This run uses the IHP SG13G2 PDK with a modified .lib file. The gates' delay, capacitance and power values were changed, so the results differ from those of the original IHP SG13G2. The other PDK files (.lef, .gds, wire RC) are unchanged.

## src/rtl/pulse_pkg.sv

```systemverilog
// Shared definitions for the pulse link: default width, FSM and shift-register mode encodings.
package pulse_pkg;

    localparam int unsigned DefaultWidth = 16;
    localparam int unsigned ErrCntW      = 8;

    typedef enum logic [1:0] {
        StIdle    = 2'b00,
        StCapture = 2'b01,
        StTrack   = 2'b10
    } state_e;

    typedef enum logic [1:0] {
        SrHold   = 2'b00,
        SrShift  = 2'b01,
        SrRotate = 2'b10,
        SrLoad   = 2'b11
    } sr_mode_e;

    function automatic logic [ErrCntW-1:0] sat_inc(input logic [ErrCntW-1:0] v);
        return (v == {ErrCntW{1'b1}}) ? v : v + 1'b1;
    endfunction

endpackage

```

## src/rtl/pulse_shift_reg.sv

```systemverilog
// Width-bit register with hold, serial shift-in (at LSB), rotate-left and parallel load.
module pulse_shift_reg
    import pulse_pkg::*;
#(
    parameter int unsigned Width = DefaultWidth
) (
    input  logic             clk_i,
    input  logic             rst_ni,
    input  sr_mode_e         mode_i,
    input  logic             ser_i,
    input  logic [Width-1:0] load_i,
    output logic [Width-1:0] q_o
);

    logic [Width-1:0] q_d, q_q;

    always_comb begin
        q_d = q_q;
        unique case (mode_i)
            SrHold:   q_d = q_q;
            SrShift:  q_d = {q_q[Width-2:0], ser_i};
            SrRotate: q_d = {q_q[Width-2:0], q_q[Width-1]};
            SrLoad:   q_d = load_i;
            default:  q_d = q_q;
        endcase
    end

    always_ff @(posedge clk_i or negedge rst_ni) begin
        if (!rst_ni) begin
            q_q <= '0;
        end else begin
            q_q <= q_d;
        end
    end

    assign q_o = q_q;

endmodule

```

## src/rtl/pulse_receiver.sv

```systemverilog
// Serial receiver: captures one WIDTH-bit period, then tracks the circular stream and
// drops lock after ERR_LIMIT consecutive mismatches.
module pulse_receiver
    import pulse_pkg::*;
#(
    parameter int unsigned WIDTH     = DefaultWidth,
    parameter int unsigned ERR_LIMIT = 3
) (
    input  logic               clock,
    input  logic               reset_n,
    input  logic               serial_in,
    input  logic               start_flag,
    output logic [WIDTH-1:0]   word_out,
    output logic               word_valid,
    output logic               locked,
    output logic               error_pulse,
    output logic [ErrCntW-1:0] err_count
);

    localparam int unsigned CntW  = $clog2(WIDTH);
    localparam int unsigned ConsW = $clog2(ERR_LIMIT + 1);
    localparam logic [CntW-1:0]  LastBit   = CntW'(WIDTH - 1);
    localparam logic [ConsW-1:0] ConsLimit = ConsW'(ERR_LIMIT);

    state_e             state_d, state_q;
    logic [CntW-1:0]    bit_cnt_d, bit_cnt_q;
    logic [ConsW-1:0]   consec_d, consec_q, consec_inc;
    logic [ErrCntW-1:0] err_cnt_d, err_cnt_q;
    logic [WIDTH-1:0]   word_d, word_q;
    logic               valid_d, valid_q;
    logic               locked_d, locked_q;
    logic               errp_d, errp_q;

    sr_mode_e           shreg_mode, exp_mode;
    logic [WIDTH-1:0]   shreg_q, exp_q, assembled;
    logic               mismatch;

    pulse_shift_reg #(.Width(WIDTH)) u_shreg (
        .clk_i  (clock),
        .rst_ni (reset_n),
        .mode_i (shreg_mode),
        .ser_i  (serial_in),
        .load_i ('0),
        .q_o    (shreg_q)
    );

    pulse_shift_reg #(.Width(WIDTH)) u_exp (
        .clk_i  (clock),
        .rst_ni (reset_n),
        .mode_i (exp_mode),
        .ser_i  (1'b0),
        .load_i (assembled),
        .q_o    (exp_q)
    );

    // Word including the bit sampled on this edge.
    assign assembled  = {shreg_q[WIDTH-2:0], serial_in};
    assign mismatch   = (serial_in != exp_q[WIDTH-1]);
    assign consec_inc = consec_q + ConsW'(1);

    always_comb begin
        state_d    = state_q;
        bit_cnt_d  = bit_cnt_q;
        consec_d   = consec_q;
        err_cnt_d  = err_cnt_q;
        word_d     = word_q;
        valid_d    = 1'b0;
        locked_d   = locked_q;
        errp_d     = 1'b0;
        shreg_mode = SrHold;
        exp_mode   = SrHold;

        if (start_flag) begin
            shreg_mode = SrShift;
            bit_cnt_d  = CntW'(1);
            err_cnt_d  = '0;
            consec_d   = '0;
            locked_d   = 1'b0;
            state_d    = StCapture;
        end else begin
            unique case (state_q)
                StIdle: ;
                StCapture: begin
                    shreg_mode = SrShift;
                    if (bit_cnt_q == LastBit) begin
                        word_d    = assembled;
                        exp_mode  = SrLoad;
                        valid_d   = 1'b1;
                        locked_d  = 1'b1;
                        bit_cnt_d = '0;
                        state_d   = StTrack;
                    end else begin
                        bit_cnt_d = bit_cnt_q + CntW'(1);
                    end
                end
                StTrack: begin
                    exp_mode  = SrRotate;
                    bit_cnt_d = (bit_cnt_q == LastBit) ? '0 : bit_cnt_q + CntW'(1);
                    if (mismatch) begin
                        errp_d    = 1'b1;
                        err_cnt_d = sat_inc(err_cnt_q);
                        consec_d  = consec_inc;
                    end else begin
                        consec_d  = '0;
                    end
                    if (mismatch && (consec_inc == ConsLimit)) begin
                        locked_d = 1'b0;
                        consec_d = '0;
                        state_d  = StIdle;
                    end else if (bit_cnt_q == LastBit) begin
                        valid_d  = 1'b1;
                    end
                end
                default: state_d = StIdle;
            endcase
        end
    end

    always_ff @(posedge clock or negedge reset_n) begin
        if (!reset_n) begin
            state_q   <= StIdle;
            bit_cnt_q <= '0;
            consec_q  <= '0;
            err_cnt_q <= '0;
            word_q    <= '0;
            valid_q   <= 1'b0;
            locked_q  <= 1'b0;
            errp_q    <= 1'b0;
        end else begin
            state_q   <= state_d;
            bit_cnt_q <= bit_cnt_d;
            consec_q  <= consec_d;
            err_cnt_q <= err_cnt_d;
            word_q    <= word_d;
            valid_q   <= valid_d;
            locked_q  <= locked_d;
            errp_q    <= errp_d;
        end
    end

    assign word_out    = word_q;
    assign word_valid  = valid_q;
    assign locked      = locked_q;
    assign error_pulse = errp_q;
    assign err_count   = err_cnt_q;

endmodule

```

## config.mk

```make
export PLATFORM = ihp-sg13g2
export DESIGN_NAME = pulse_receiver
export DESIGN_NICKNAME = d
export VERILOG_FILES = /design/src/rtl/pulse_pkg.sv /design/src/rtl/pulse_shift_reg.sv /design/src/rtl/pulse_receiver.sv
export SDC_FILE = /design/constraint.sdc
export NUM_CORES = 1
export LEC_CHECK = 0
export ABC_AREA = 1
export BUFFER_PORTS_ARGS = -buffer_cell sg13g2_buf_4
export CAP_MARGIN = 0
export CORE_MARGIN = 20
export CORE_UTILIZATION = 60
export CTS_CLUSTER_SIZE = 4
export DETAILED_ROUTE_END_ITERATION = 12
export LIB_FILES = /design/modified/sg13g2_stdcell_typ_1p20V_25C.lib
export PLACE_DENSITY = 0.93
export SLEW_MARGIN = 15
export SYNTH_ARGS = -nofsm -noshare
export SYNTH_HDL_FRONTEND = slang
export SYNTH_SLANG_ARGS = --single-unit
```

## constraint.sdc

```tcl
create_clock -name clock -period 2.03 [get_ports clock]
set_clock_uncertainty 0.15 [all_clocks]
set_input_delay 0.203 -clock clock [delete_from_list [all_inputs] [get_ports clock]]
set_output_delay 0.203 -clock clock [all_outputs]
set_load 0.05 [all_outputs]
```

## ihp-sg13g2_excerpts/config.mk

```make
# Some lines of ihp-sg13g2/config.mk
# A value set with ?= is a default, which the design's own settings replace.
export DONT_USE_CELLS += \
sg13g2_lgcp_1 \
sg13g2_sighold \
sg13g2_slgcp_1 \
sg13g2_dfrbp_2
export IO_PLACER_V ?= Metal2
export IO_PLACER_H ?= Metal3
export CORE_MARGIN ?= 17.5
export PLACE_DENSITY ?= 0.65
export MIN_ROUTING_LAYER    ?= Metal2
export MAX_ROUTING_LAYER    ?= Metal5
```

## ihp-sg13g2_excerpts/tech.lef

```lef
# Some lines of ihp-sg13g2/lef/sg13g2_tech.lef
LAYER Metal1
  TYPE ROUTING ;
  DIRECTION HORIZONTAL ;
  PITCH 0.42 ;
  WIDTH 0.16 ;
END Metal1
LAYER Metal2
  TYPE ROUTING ;
  DIRECTION VERTICAL ;
  PITCH 0.48 ;
  WIDTH 0.20 ;
END Metal2
LAYER Metal3
  TYPE ROUTING ;
  DIRECTION HORIZONTAL ;
  PITCH 0.42 ;
  WIDTH 0.20 ;
END Metal3
LAYER Metal4
  TYPE ROUTING ;
  DIRECTION VERTICAL ;
  PITCH 0.48 ;
  WIDTH 0.20 ;
END Metal4
LAYER Metal5
  TYPE ROUTING ;
  DIRECTION HORIZONTAL ;
  PITCH 0.42 ;
  WIDTH 0.20 ;
END Metal5
# Some lines of ihp-sg13g2/lef/sg13g2_stdcell.lef
SITE CoreSite
  CLASS CORE ;
  SIZE 0.48 BY 3.78 ;
END CoreSite
```

## ihp-sg13g2_excerpts/setRC.tcl

```tcl
# Some lines of ihp-sg13g2/setRC.tcl
# kohm/um and pF/um, for estimates until the routed wires are extracted.
set_layer_rc -layer Metal2 -resistance 2.53519E-03 -capacitance 1.69121E-04
set_layer_rc -layer Metal3 -resistance 1.54329E-03 -capacitance 1.82832E-04
set_layer_rc -layer Metal4 -resistance 6.31424E-04 -capacitance 1.66454E-04
set_layer_rc -layer Metal5 -resistance 6.84051E-04 -capacitance 8.57431E-05
set_wire_rc -signal -resistance 2.07259E-03 -capacitance 1.73072E-04
set_wire_rc -clock -resistance 2.48603E-03 -capacitance 1.44812E-04
```

## ihp-sg13g2_excerpts/modified/cells.lib

```liberty
/* modified .lib: these are not the original PDK's values */
/* An excerpt, not the whole library; the values are the modified ones that the flow read. Cells:
   for some kinds of gate, the type with the most total area after synthesis. It also covers part of
   the worst setup path after synthesis. Delay tables are given for some arcs of that path, cut to
   the rows and columns near its slews and loads. Further tables are examples, with their first few
   index points only. Everything else is left out. */
/* /design/modified/sg13g2_stdcell_typ_1p20V_25C.lib (modified) */
library (sg13g2_stdcell_typ_1p20V_25C) {
  delay_model : table_lookup;
  capacitive_load_unit (1,pf);
  leakage_power_unit : "1pW";
  time_unit : "1ns";
  voltage_unit : "1V";
  input_threshold_pct_fall : 50;
  input_threshold_pct_rise : 50;
  nom_voltage : 1.2;
  output_threshold_pct_fall : 50;
  output_threshold_pct_rise : 50;
  slew_lower_threshold_pct_fall : 20;
  slew_lower_threshold_pct_rise : 20;
  slew_upper_threshold_pct_fall : 80;
  slew_upper_threshold_pct_rise : 80;
  power_lut_template (POWER_7x7ds1) {
    variable_1 : input_transition_time;
    variable_2 : total_output_net_capacitance;
  }
  lu_table_template (TIMING_DELAY_7x7ds1) {
    variable_1 : input_net_transition;
    variable_2 : total_output_net_capacitance;
  }
  power_lut_template (passive_POWER_7x1ds1) {
    variable_1 : input_transition_time;
  }
  cell (sg13g2_a21oi_1) {
    area : 9.072;
    cell_leakage_power : 132.793;
    pin (Y) {
      direction : "output";
      function : "!((A1*A2)+B1)";
      max_capacitance : 0.3;
      timing () {
        related_pin : "A1";
        timing_sense : negative_unate;
        timing_type : combinational;
        cell_rise (TIMING_DELAY_7x7ds1) {
          index_1 ("0.0186, 0.0966");
          index_2 ("0.001, 0.0234");
          values ( \
            "0.0347135, 0.13224", \
            "0.0537594, 0.15626" \
          );
        }
      }
    }
    pin (A1) {
      direction : "input";
      capacitance : 0.00412907;
    }
    pin (A2) {
      direction : "input";
      capacitance : 0.0041778;
    }
    pin (B1) {
      direction : "input";
      capacitance : 0.00394326;
    }
  }
  cell (sg13g2_and3_1) {
    area : 12.7008;
    cell_leakage_power : 190.661;
    pin (X) {
      direction : "output";
      function : "(A*B*C)";
      max_capacitance : 0.3;
      timing () {
        related_pin : "A";
        timing_sense : positive_unate;
        timing_type : combinational;
        cell_rise (TIMING_DELAY_7x7ds1) {
          index_1 ("0.0186, 0.0966, 0.174");
          index_2 ("0.001, 0.0234, 0.039");
          values ( \
            "0.0611323, 0.112545, 0.14244", \
            "0.082756, 0.134516, 0.164607", \
            "0.0984973, 0.151301, 0.181407" \
          );
        }
      }
    }
    pin (A) {
      direction : "input";
      capacitance : 0.00284001;
    }
    pin (B) {
      direction : "input";
      capacitance : 0.00281614;
    }
    pin (C) {
      direction : "input";
      capacitance : 0.00282518;
    }
  }
  cell (sg13g2_buf_1) {
    area : 7.2576;
    cell_leakage_power : 98.1821;
    pin (X) {
      direction : "output";
      function : "A";
      max_capacitance : 0.3;
    }
    pin (A) {
      direction : "input";
      capacitance : 0.00262553;
    }
  }
  cell (sg13g2_buf_4) {
    area : 14.5152;
    pin (X) {
      direction : "output";
      function : "A";
      max_capacitance : 1.2;
      timing () {
        related_pin : "A";
        timing_sense : positive_unate;
        timing_type : combinational;
        cell_fall (TIMING_DELAY_7x7ds1) {
          index_1 ("0.0186, 0.0966");
          index_2 ("0.001, 0.0936");
          values ( \
            "0.0412134, 0.0835864", \
            "0.0658978, 0.108936" \
          );
        }
      }
    }
    pin (A) {
      direction : "input";
      capacitance : 0.00429449;
    }
  }
  cell (sg13g2_dfrbpq_1) {
    area : 48.9888;
    cell_leakage_power : 643.25;
    pin (Q) {
      direction : "output";
      function : "IQ";
      max_capacitance : 0.3;
      timing () {
        related_pin : "CLK";
        timing_sense : non_unate;
        timing_type : rising_edge;
        cell_rise (TIMING_DELAY_7x7ds1) {
          index_1 ("0.0186, 0.0966");
          index_2 ("0.001, 0.0234");
          values ( \
            "0.114108, 0.161736", \
            "0.141535, 0.189582" \
          );
        }
      }
    }
    pin (CLK) {
      direction : "input";
      capacitance : 0.00271429;
      internal_power () {
        rise_power (passive_POWER_7x1ds1) {
          index_1 ("0.0186, 0.0966");
          values ( \
            "0.00950025, 0.00916803" \
          );
        }
      }
    }
    pin (D) {
      direction : "input";
      capacitance : 0.00139123;
    }
    pin (RESET_B) {
      direction : "input";
      capacitance : 0.00498493;
    }
    ff (IQ,IQN) {
      clear : "RESET_B'";
      clocked_on : "CLK";
      next_state : "D";
    }
  }
  cell (sg13g2_inv_1) {
    area : 5.4432;
    cell_leakage_power : 91.3546;
    pin (Y) {
      direction : "output";
      function : "!(A)";
      max_capacitance : 0.3;
      timing () {
        related_pin : "A";
        timing_sense : negative_unate;
        timing_type : combinational;
        cell_fall (TIMING_DELAY_7x7ds1) {
          index_1 ("0.0186, 0.0966");
          index_2 ("0.001, 0.0234");
          values ( \
            "0.0202815, 0.0735912", \
            "0.0404779, 0.120207" \
          );
        }
      }
    }
    pin (A) {
      direction : "input";
      capacitance : 0.00289612;
    }
  }
  cell (sg13g2_mux2_1) {
    area : 18.144;
    cell_leakage_power : 238.949;
    pin (X) {
      direction : "output";
      function : "(!S*A0)+(S*A1)";
      max_capacitance : 0.3;
      timing () {
        related_pin : "A0";
        timing_sense : positive_unate;
        timing_type : combinational;
        cell_rise (TIMING_DELAY_7x7ds1) {
          index_1 ("0.0186, 0.0966");
          index_2 ("0.001, 0.0234");
          values ( \
            "0.0909821, 0.172309", \
            "0.13188, 0.213591" \
          );
        }
      }
      internal_power () {
        related_pin : "S";
        rise_power (POWER_7x7ds1) {
          index_1 ("0.0186, 0.0966, 0.174");
          index_2 ("0.001, 0.0234, 0.039");
          values ( \
            "0.0087137, 0.00907908, 0.00910548", \
            "0.00862601, 0.00897286, 0.00902892", \
            "0.00859606, 0.00887494, 0.00893408" \
          );
        }
      }
    }
    pin (A0) {
      direction : "input";
      capacitance : 0.00297519;
    }
    pin (A1) {
      direction : "input";
      capacitance : 0.00308653;
    }
    pin (S) {
      direction : "input";
      capacitance : 0.00540383;
    }
  }
  cell (sg13g2_nand2_1) {
    area : 7.2576;
    cell_leakage_power : 91.8075;
    pin (Y) {
      direction : "output";
      function : "!(A*B)";
      max_capacitance : 0.3;
      timing () {
        related_pin : "A";
        timing_sense : negative_unate;
        timing_type : combinational;
        cell_fall (TIMING_DELAY_7x7ds1) {
          index_1 ("0.0186, 0.0966, 0.174");
          index_2 ("0.001, 0.0234, 0.039");
          values ( \
            "0.0247224, 0.101796, 0.154064", \
            "0.0434036, 0.135791, 0.188745", \
            "0.0539336, 0.164982, 0.221556" \
          );
        }
      }
      internal_power () {
        related_pin : "B";
        rise_power (POWER_7x7ds1) {
          index_1 ("0.0186, 0.0966, 0.174");
          index_2 ("0.001, 0.0234");
          values ( \
            "0.00120843, 0.00129983", \
            "0.00111393, 0.0012155", \
            "0.001186, 0.0011773" \
          );
        }
      }
    }
    pin (A) {
      direction : "input";
      capacitance : 0.00366513;
    }
    pin (B) {
      direction : "input";
      capacitance : 0.00378221;
    }
  }
  cell (sg13g2_nand3_1) {
    area : 9.072;
    pin (Y) {
      direction : "output";
      function : "!(A*B*C)";
      max_capacitance : 0.3;
      timing () {
        related_pin : "A";
        timing_sense : negative_unate;
        timing_type : combinational;
        cell_fall (TIMING_DELAY_7x7ds1) {
          index_1 ("0.0186, 0.0966");
          index_2 ("0.001, 0.0234");
          values ( \
            "0.0360223, 0.147799", \
            "0.0569249, 0.178006" \
          );
        }
      }
    }
    pin (A) {
      direction : "input";
      capacitance : 0.00365731;
    }
    pin (B) {
      direction : "input";
      capacitance : 0.00382205;
    }
    pin (C) {
      direction : "input";
      capacitance : 0.00378355;
    }
  }
  cell (sg13g2_nor2_2) {
    area : 10.8864;
    cell_leakage_power : 192.399;
    pin (Y) {
      direction : "output";
      function : "!(A+B)";
      max_capacitance : 0.3;
      timing () {
        related_pin : "B";
        timing_sense : negative_unate;
        timing_type : combinational;
        cell_rise (TIMING_DELAY_7x7ds1) {
          index_1 ("0.0186, 0.0966");
          index_2 ("0.001, 0.0234, 0.039");
          values ( \
            "0.0323033, 0.10329, 0.150774", \
            "0.0536483, 0.138572, 0.187122" \
          );
        }
        cell_fall (TIMING_DELAY_7x7ds1) {
          index_1 ("0.0966, 0.174, 0.3294");
          index_2 ("0.0234, 0.039, 0.0648");
          values ( \
            "0.0905318, 0.113818, 0.147622", \
            "0.117379, 0.147164, 0.187576", \
            "0.156368, 0.196087, 0.249394" \
          );
        }
      }
    }
    pin (A) {
      direction : "input";
      capacitance : 0.00708005;
    }
    pin (B) {
      direction : "input";
      capacitance : 0.00683727;
    }
  }
  cell (sg13g2_o21ai_1) {
    area : 9.072;
    cell_leakage_power : 103.845;
    pin (Y) {
      direction : "output";
      function : "!((A1+A2)*B1)";
      max_capacitance : 0.3;
      timing () {
        related_pin : "A1";
        timing_sense : negative_unate;
        timing_type : combinational;
        cell_rise (TIMING_DELAY_7x7ds1) {
          index_1 ("0.0186, 0.0966");
          index_2 ("0.001, 0.0234, 0.039");
          values ( \
            "0.0601573, 0.201264, 0.297886", \
            "0.0858135, 0.230429, 0.327305" \
          );
        }
      }
    }
    pin (A1) {
      direction : "input";
      capacitance : 0.00296696;
    }
    pin (A2) {
      direction : "input";
      capacitance : 0.00293973;
    }
    pin (B1) {
      direction : "input";
      capacitance : 0.00282447;
    }
  }
  cell (sg13g2_or2_1) {
    area : 9.072;
    cell_leakage_power : 94.2139;
    pin (X) {
      direction : "output";
      function : "(A+B)";
      max_capacitance : 0.3;
      timing () {
        related_pin : "A";
        timing_sense : positive_unate;
        timing_type : combinational;
        cell_rise (TIMING_DELAY_7x7ds1) {
          index_1 ("0.0186, 0.0966, 0.174");
          index_2 ("0.001, 0.0234, 0.039");
          values ( \
            "0.0467844, 0.101543, 0.137592", \
            "0.0776302, 0.132823, 0.168917", \
            "0.0975225, 0.153437, 0.189496" \
          );
        }
      }
    }
    pin (A) {
      direction : "input";
      capacitance : 0.00259219;
    }
    pin (B) {
      direction : "input";
      capacitance : 0.00241198;
    }
  }
  cell (sg13g2_xnor2_1) {
    area : 14.5152;
    cell_leakage_power : 212.296;
    pin (Y) {
      direction : "output";
      function : "!(A^B)";
      max_capacitance : 0.3;
      timing () {
        related_pin : "A";
        timing_sense : non_unate;
        timing_type : combinational;
        cell_rise (TIMING_DELAY_7x7ds1) {
          index_1 ("0.0186, 0.0966");
          index_2 ("0.001, 0.0234");
          values ( \
            "0.0446048, 0.15286", \
            "0.067189, 0.179238" \
          );
        }
      }
    }
    pin (A) {
      direction : "input";
      capacitance : 0.0075332;
    }
    pin (B) {
      direction : "input";
      capacitance : 0.00681834;
    }
  }
}
```

Results with the modified .lib:
**Cells and area after synthesis, for the excerpt's cell types**

Cells by type:

| cell type | count | area of all instances (um^2) |
|---|---|---|
| dfrbpq_1 | 66 | 3233.3 |
| nand2_1 | 66 | 479.0 |
| nand3_1 | 29 | 263.1 |
| mux2_1 | 13 | 235.9 |
| o21ai_1 | 24 | 217.7 |
| inv_1 | 35 | 190.5 |
| a21oi_1 | 11 | 99.8 |
| nor2_2 | 8 | 87.1 |
| buf_1 | 6 | 43.5 |
| xnor2_1 | 3 | 43.5 |
| and3_1 | 2 | 25.4 |
| buf_4 | 1 | 14.5 |
| or2_1 | 1 | 9.1 |
| types not in the excerpt (9) | 16 | 157.8 |
| total | 281 | 5100.2 |

**Slew, load and delay along the worst setup path after synthesis**

Ideal clock, no wire load.

- Kind: reg-to-reg
- Launch clock arrival: 0.0000 ns

Arc by arc:

| cell type | timing arc | edges | input transition (ns) | load capacitance (pF) | arc delay (ns) | arrival at the output (ns) |
|---|---|---|---|---|---|---|
| dfrbpq_1 | CLK -> Q | rise -> rise | 0.0000 | 0.0069 | 0.1200 | 0.1200 |
| inv_1 | A -> Y | rise -> fall | 0.0290 | 0.0123 | 0.0517 | 0.1717 |
| nor2_2 | B -> Y | fall -> rise | 0.0459 | 0.0159 | 0.0903 | 0.2620 |
| nand2_1 | A -> Y | rise -> fall | 0.0897 | 0.0067 | 0.0647 | 0.3268 |
| nor2_2 | B -> Y | fall -> rise | 0.0504 | 0.0098 | 0.0710 | 0.3978 |
| nand2_1 | A -> Y | rise -> fall | 0.0655 | 0.0108 | 0.0738 | 0.4716 |
| nor2_2 | B -> Y | fall -> rise | 0.0647 | 0.0266 | 0.1340 | 0.6056 |
| nor2_2 | B -> Y | rise -> fall | 0.1347 | 0.0258 | 0.1078 | 0.7134 |
| buf_4 | A -> X | fall -> fall | 0.0894 | 0.0361 | 0.0799 | 0.7933 |
| nand2_1 | A -> Y | fall -> rise | 0.0289 | 0.0037 | 0.0275 | 0.8209 |
| nand3_1 | A -> Y | rise -> fall | 0.0241 | 0.0014 | 0.0395 | 0.8604 |

- Arrival: 0.8604 ns
- Required time: 1.7908 ns
- Setup slack: 0.9305 ns

Results with the modified .lib:
==> results.sh <==
export IMPL_status="finished, violations left"
export IMPL_violations="fanout limit"
export IMPL_io_buffers=30
export IMPL_critPathMaxFanout=7
export IMPL_cts_made_buffers=17
export IMPL_syn_nets=285
export IMPL_leakagePower_uw=0.1950
export IMPL_top_layer="Metal4"
export IMPL_rows=23
export IMPL_timing_hold_violations_final=0
export IMPL_fin_area_um2=6138
export IMPL_setup_viol=0
export IMPL_synth_top_cell_area_share=0.6339
export IMPL_clkTransAtPathRegs_ns=0.02
export IMPL_cp_arrival_ns=1.43
export IMPL_seq_area_um2=3233
export IMPL_swShare=0.1764
export IMPL_critPathCaptureType="flop"
export IMPL_cellPowerDensity_nw_per_um2=444.1
export IMPL_wl_metal4_um=446
export IMPL_cts_buffer_depth=2
export IMPL_gp_congestion=0.4926
export IMPL_max_cap_violations=0
export IMPL_p_int_uw=2245
export IMPL_slowest_stage="nor2_2"
export IMPL_grt_max_degree=17
export IMPL_drt_total_wl_mm=8.815
export IMPL_hp_start="u_exp.q_o[8]"
export IMPL_p_total_uw=2726
export IMPL_crit_family="simple AND/OR/NAND/NOR gates"
export IMPL_overflow=0
export IMPL_wire_per_inst_um=24.62
export IMPL_grt_antenna_before_repair=0
export IMPL_dieHeight_um=132.2
export IMPL_diodes=0
export IMPL_final_nets=350
export IMPL_path_cells="inv_1 -> nor2_2 -> nand2_1 -> nor2_2 -> nand2_1 -> nor2_2 -> buf_1 -> buf_1 -> buf_1 -> nand2_1 -> o21ai_1"
export IMPL_worst_pin_slew_ns=0.3989
export IMPL_synth_top_area_cell="dfrbpq_1"
export IMPL_ys_ff_latch=66
export IMPL_synthTopCellsByArea="dfrbpq_1 63%, nand2_1 9.4%, nand3_1 5.2%"
export IMPL_synthesis_area_um2=5100
export IMPL_crit_path_start_kind="flop"
export IMPL_reg2reg_from="bit_cnt_q[0]"
export IMPL_clock_power_share=0.382
export IMPL_boundaryPins=31
export IMPL_fp_coreArea_um2=7971
export IMPL_detail_route_wirelength_metal2_mm=4.757
export IMPL_drc=0
export IMPL_worstHoldPathType="flop to flop"
export IMPL_p_comb_frac=0.043
export IMPL_worst_path_largest_cell_delay_ns=0.18
export IMPL_nFillCells=277
export IMPL_root_buffer="buf_4"
export IMPL_track_usage=0.07220
export IMPL_cts_tree="done"
export IMPL_yosysSeqAreaShare=0.6339
export IMPL_vias=2225
export IMPL_cts_sinks=66
export IMPL_final_antenna_net_count=0
export IMPL_timing_hold_ws_ns=0.08117
export IMPL_clkLatencyLatePin_ns=0.22
export IMPL_metal3WireLength_mm=3.612
export IMPL_tns_ns=0
export IMPL_critPathRequiredTime_ns=2.00
export IMPL_syn_to_final_growth_pct=20.35
export IMPL_drt_pass1_iter_count=4
export IMPL_path_class="flop to flop"
export IMPL_setup_ws_ns=0.5692
export IMPL_switchingPower_uw=480.7
export IMPL_fp_dieW_um=132.2
export IMPL_placedInstanceArea_um2=5621
export IMPL_hpwl_mm=5.942
export IMPL_ctsHtreeMaxLevel=4
export IMPL_crit_start="bit_cnt_q[0]"
export IMPL_final_period_utilization=0.7196
export IMPL_max_freq_mhz=684.6
export IMPL_cp_num_buf_inv=4
export IMPL_grt_pass1_vias=2224
export IMPL_drv_fanout=1
export IMPL_final_layout_size_suffix_gt1_frac=0.1536
export IMPL_start_util=0.6399
export IMPL_p_seq_frac=0.575
export IMPL_vdd_ir_drop_max_mv=2.818
export IMPL_yosysUniqueCellTypes=22
export IMPL_yosys_warnings=1
export IMPL_nWellTaps=0
export IMPL_dieArea_um2=17480
export IMPL_finalMaxSlewViolations=0
export IMPL_timing_final_crit_period_ns=1.461
export IMPL_place_ws_ns=0.6198
export IMPL_rsz0062_at_grt="no"
export IMPL_via_per_inst=6.215
export IMPL_slew_limit_headroom=0.8409
export IMPL_syn_area_per_cell_um2=18.15
export IMPL_multi_input_area_um2=1609
export IMPL_grt_pass1_wl_mm=13.99
export IMPL_post_cts_repair_setup_buffers=0
export IMPL_drt_iter0_drc=171
export IMPL_netlist_instances=281
what timing repair did:
item                      in CTS  in global routing
hold buffers                   3                  0
resized for setup              0                  0
hold endpoints to repair       5                  0
stage by stage:
step                      instances  utilization
after floorplan                 281            -
after global placement          324       0.7052
after detailed placement        324       0.7052
after CTS                       358       0.7701
after global routing            358       0.7701
final                           358       0.7701
final timing paths:
path | end | slack [ns] | cells past startpoint
setup / recovery | word_out[11] | 0.57 | 11
hold / removal | u_exp.q_o[8] | 0.08 | 2
setup reg to reg | word_out[11] | 0.57 | 11
hold reg to reg | u_exp.q_o[8] | 0.08 | 2
max in group asynchronous | err_count[1] | 1.05 | 5
min in group asynchronous | u_exp.q_o[14] | 0.20 | 2
synthesized netlist by cell type:
| master | n |
|---|---|
| nand4_1 | 2 |
| nor3_1 | 2 |
| xor2_1 | 2 |
| o21ai_1 | 24 |
| mux2_1 | 13 |
| or2_1 | 1 |
| and3_1 | 2 |
| nor2b_1 | 1 |
| a22oi_1 | 1 |
| a21oi_1 | 11 |
| nand2b_1 | 1 |
| nand3_1 | 29 |
| nand2_1 | 66 |
| nor2_2 | 8 |
| nor2_1 | 5 |
| a221oi_1 | 1 |
| inv_1 | 35 |
| buf_1 | 6 |
| dfrbpq_1 | 66 |
| buf_2 | 1 |
| xnor2_1 | 3 |
| buf_4 | 1 |
power groups by stage:
stage | sequential [µW] | combinational (µW) | clock (µW)
global placement | 1570 | 111 | 0
global route | 1570 | 127 | 1100
detailed placement | 1570 | 114 | 0
CTS | 1570 | 119 | 1050
floorplan | 1590 | 34.3 | 0
finish | 1570 | 118 | 1040
cells in the final DEF (no fill, tap or decap), types with 8 or more instances in the layout:
master / synthesis / layout
buf_8: 0 / 16
a21oi_1: 11 / 11
nand3_1: 29 / 29
o21ai_1: 24 / 24
mux2_1: 13 / 13
buf_1: 6 / 21
nand2_1: 66 / 66
inv_1: 35 / 49
buf_4: 1 / 31
dfrbpq_1: 66 / 66
nor2_2: 8 / 8
layer usage:
| metal | track usage | up-vias |
|---|---|---|
| Metal2 | 0.1948 | 1029 |
| Metal3 | 0.1042 | 85 |
| Metal1 | - | 1111 |
| Metal5 | 0 | - |
| Metal4 | 0.001615 | 0 |
flip-flops by register name, summed over array words and instances (netlist names):
signal	flops
bit_cnt_q	4
consec_q	2
err_count	8
error_pulse	1
locked	1
state_q	2
u_exp.q_o	16
u_shreg.q_o	15
word_out	16
word_valid	1
cell families (layout without fill, tap and decap cells):
kind of cell / after synthesis / in the layout / share of synthesized area
flip-flops: 66 / 66 / 0.6339
multiplexers: 13 / 13 / 0.04625
buffers and inverters: 43 / 120 / 0.05052
AO/OA/AOI/OAI: 37 / 37 / 0.06723
XOR/XNOR: 5 / 5 / 0.01423
AND/OR/NAND/NOR: 117 / 117 / 0.1878
final cells by class:
type / count / share of cell area
Sequential cell: 66 / 0.5268
Clock inverter: 14 / 0.01242
Clock buffer: 17 / 0.06385
Timing Repair Buffer: 54 / 0.1038
Multi-Input combinational cell: 172 / 0.2622
Inverter: 35 / 0.03104
worst register-to-register path, stage delays in order (launching register included):
cell	delay (ns)
dfrbpq_1	0.13
inv_1	0.06
nor2_2	0.11
nand2_1	0.07
nor2_2	0.09
nand2_1	0.10
nor2_2	0.18
buf_1	0.12
buf_1	0.11
buf_1	0.10
nand2_1	0.08
o21ai_1	0.05
No activity file was read; power rests on OpenSTA's default activity.
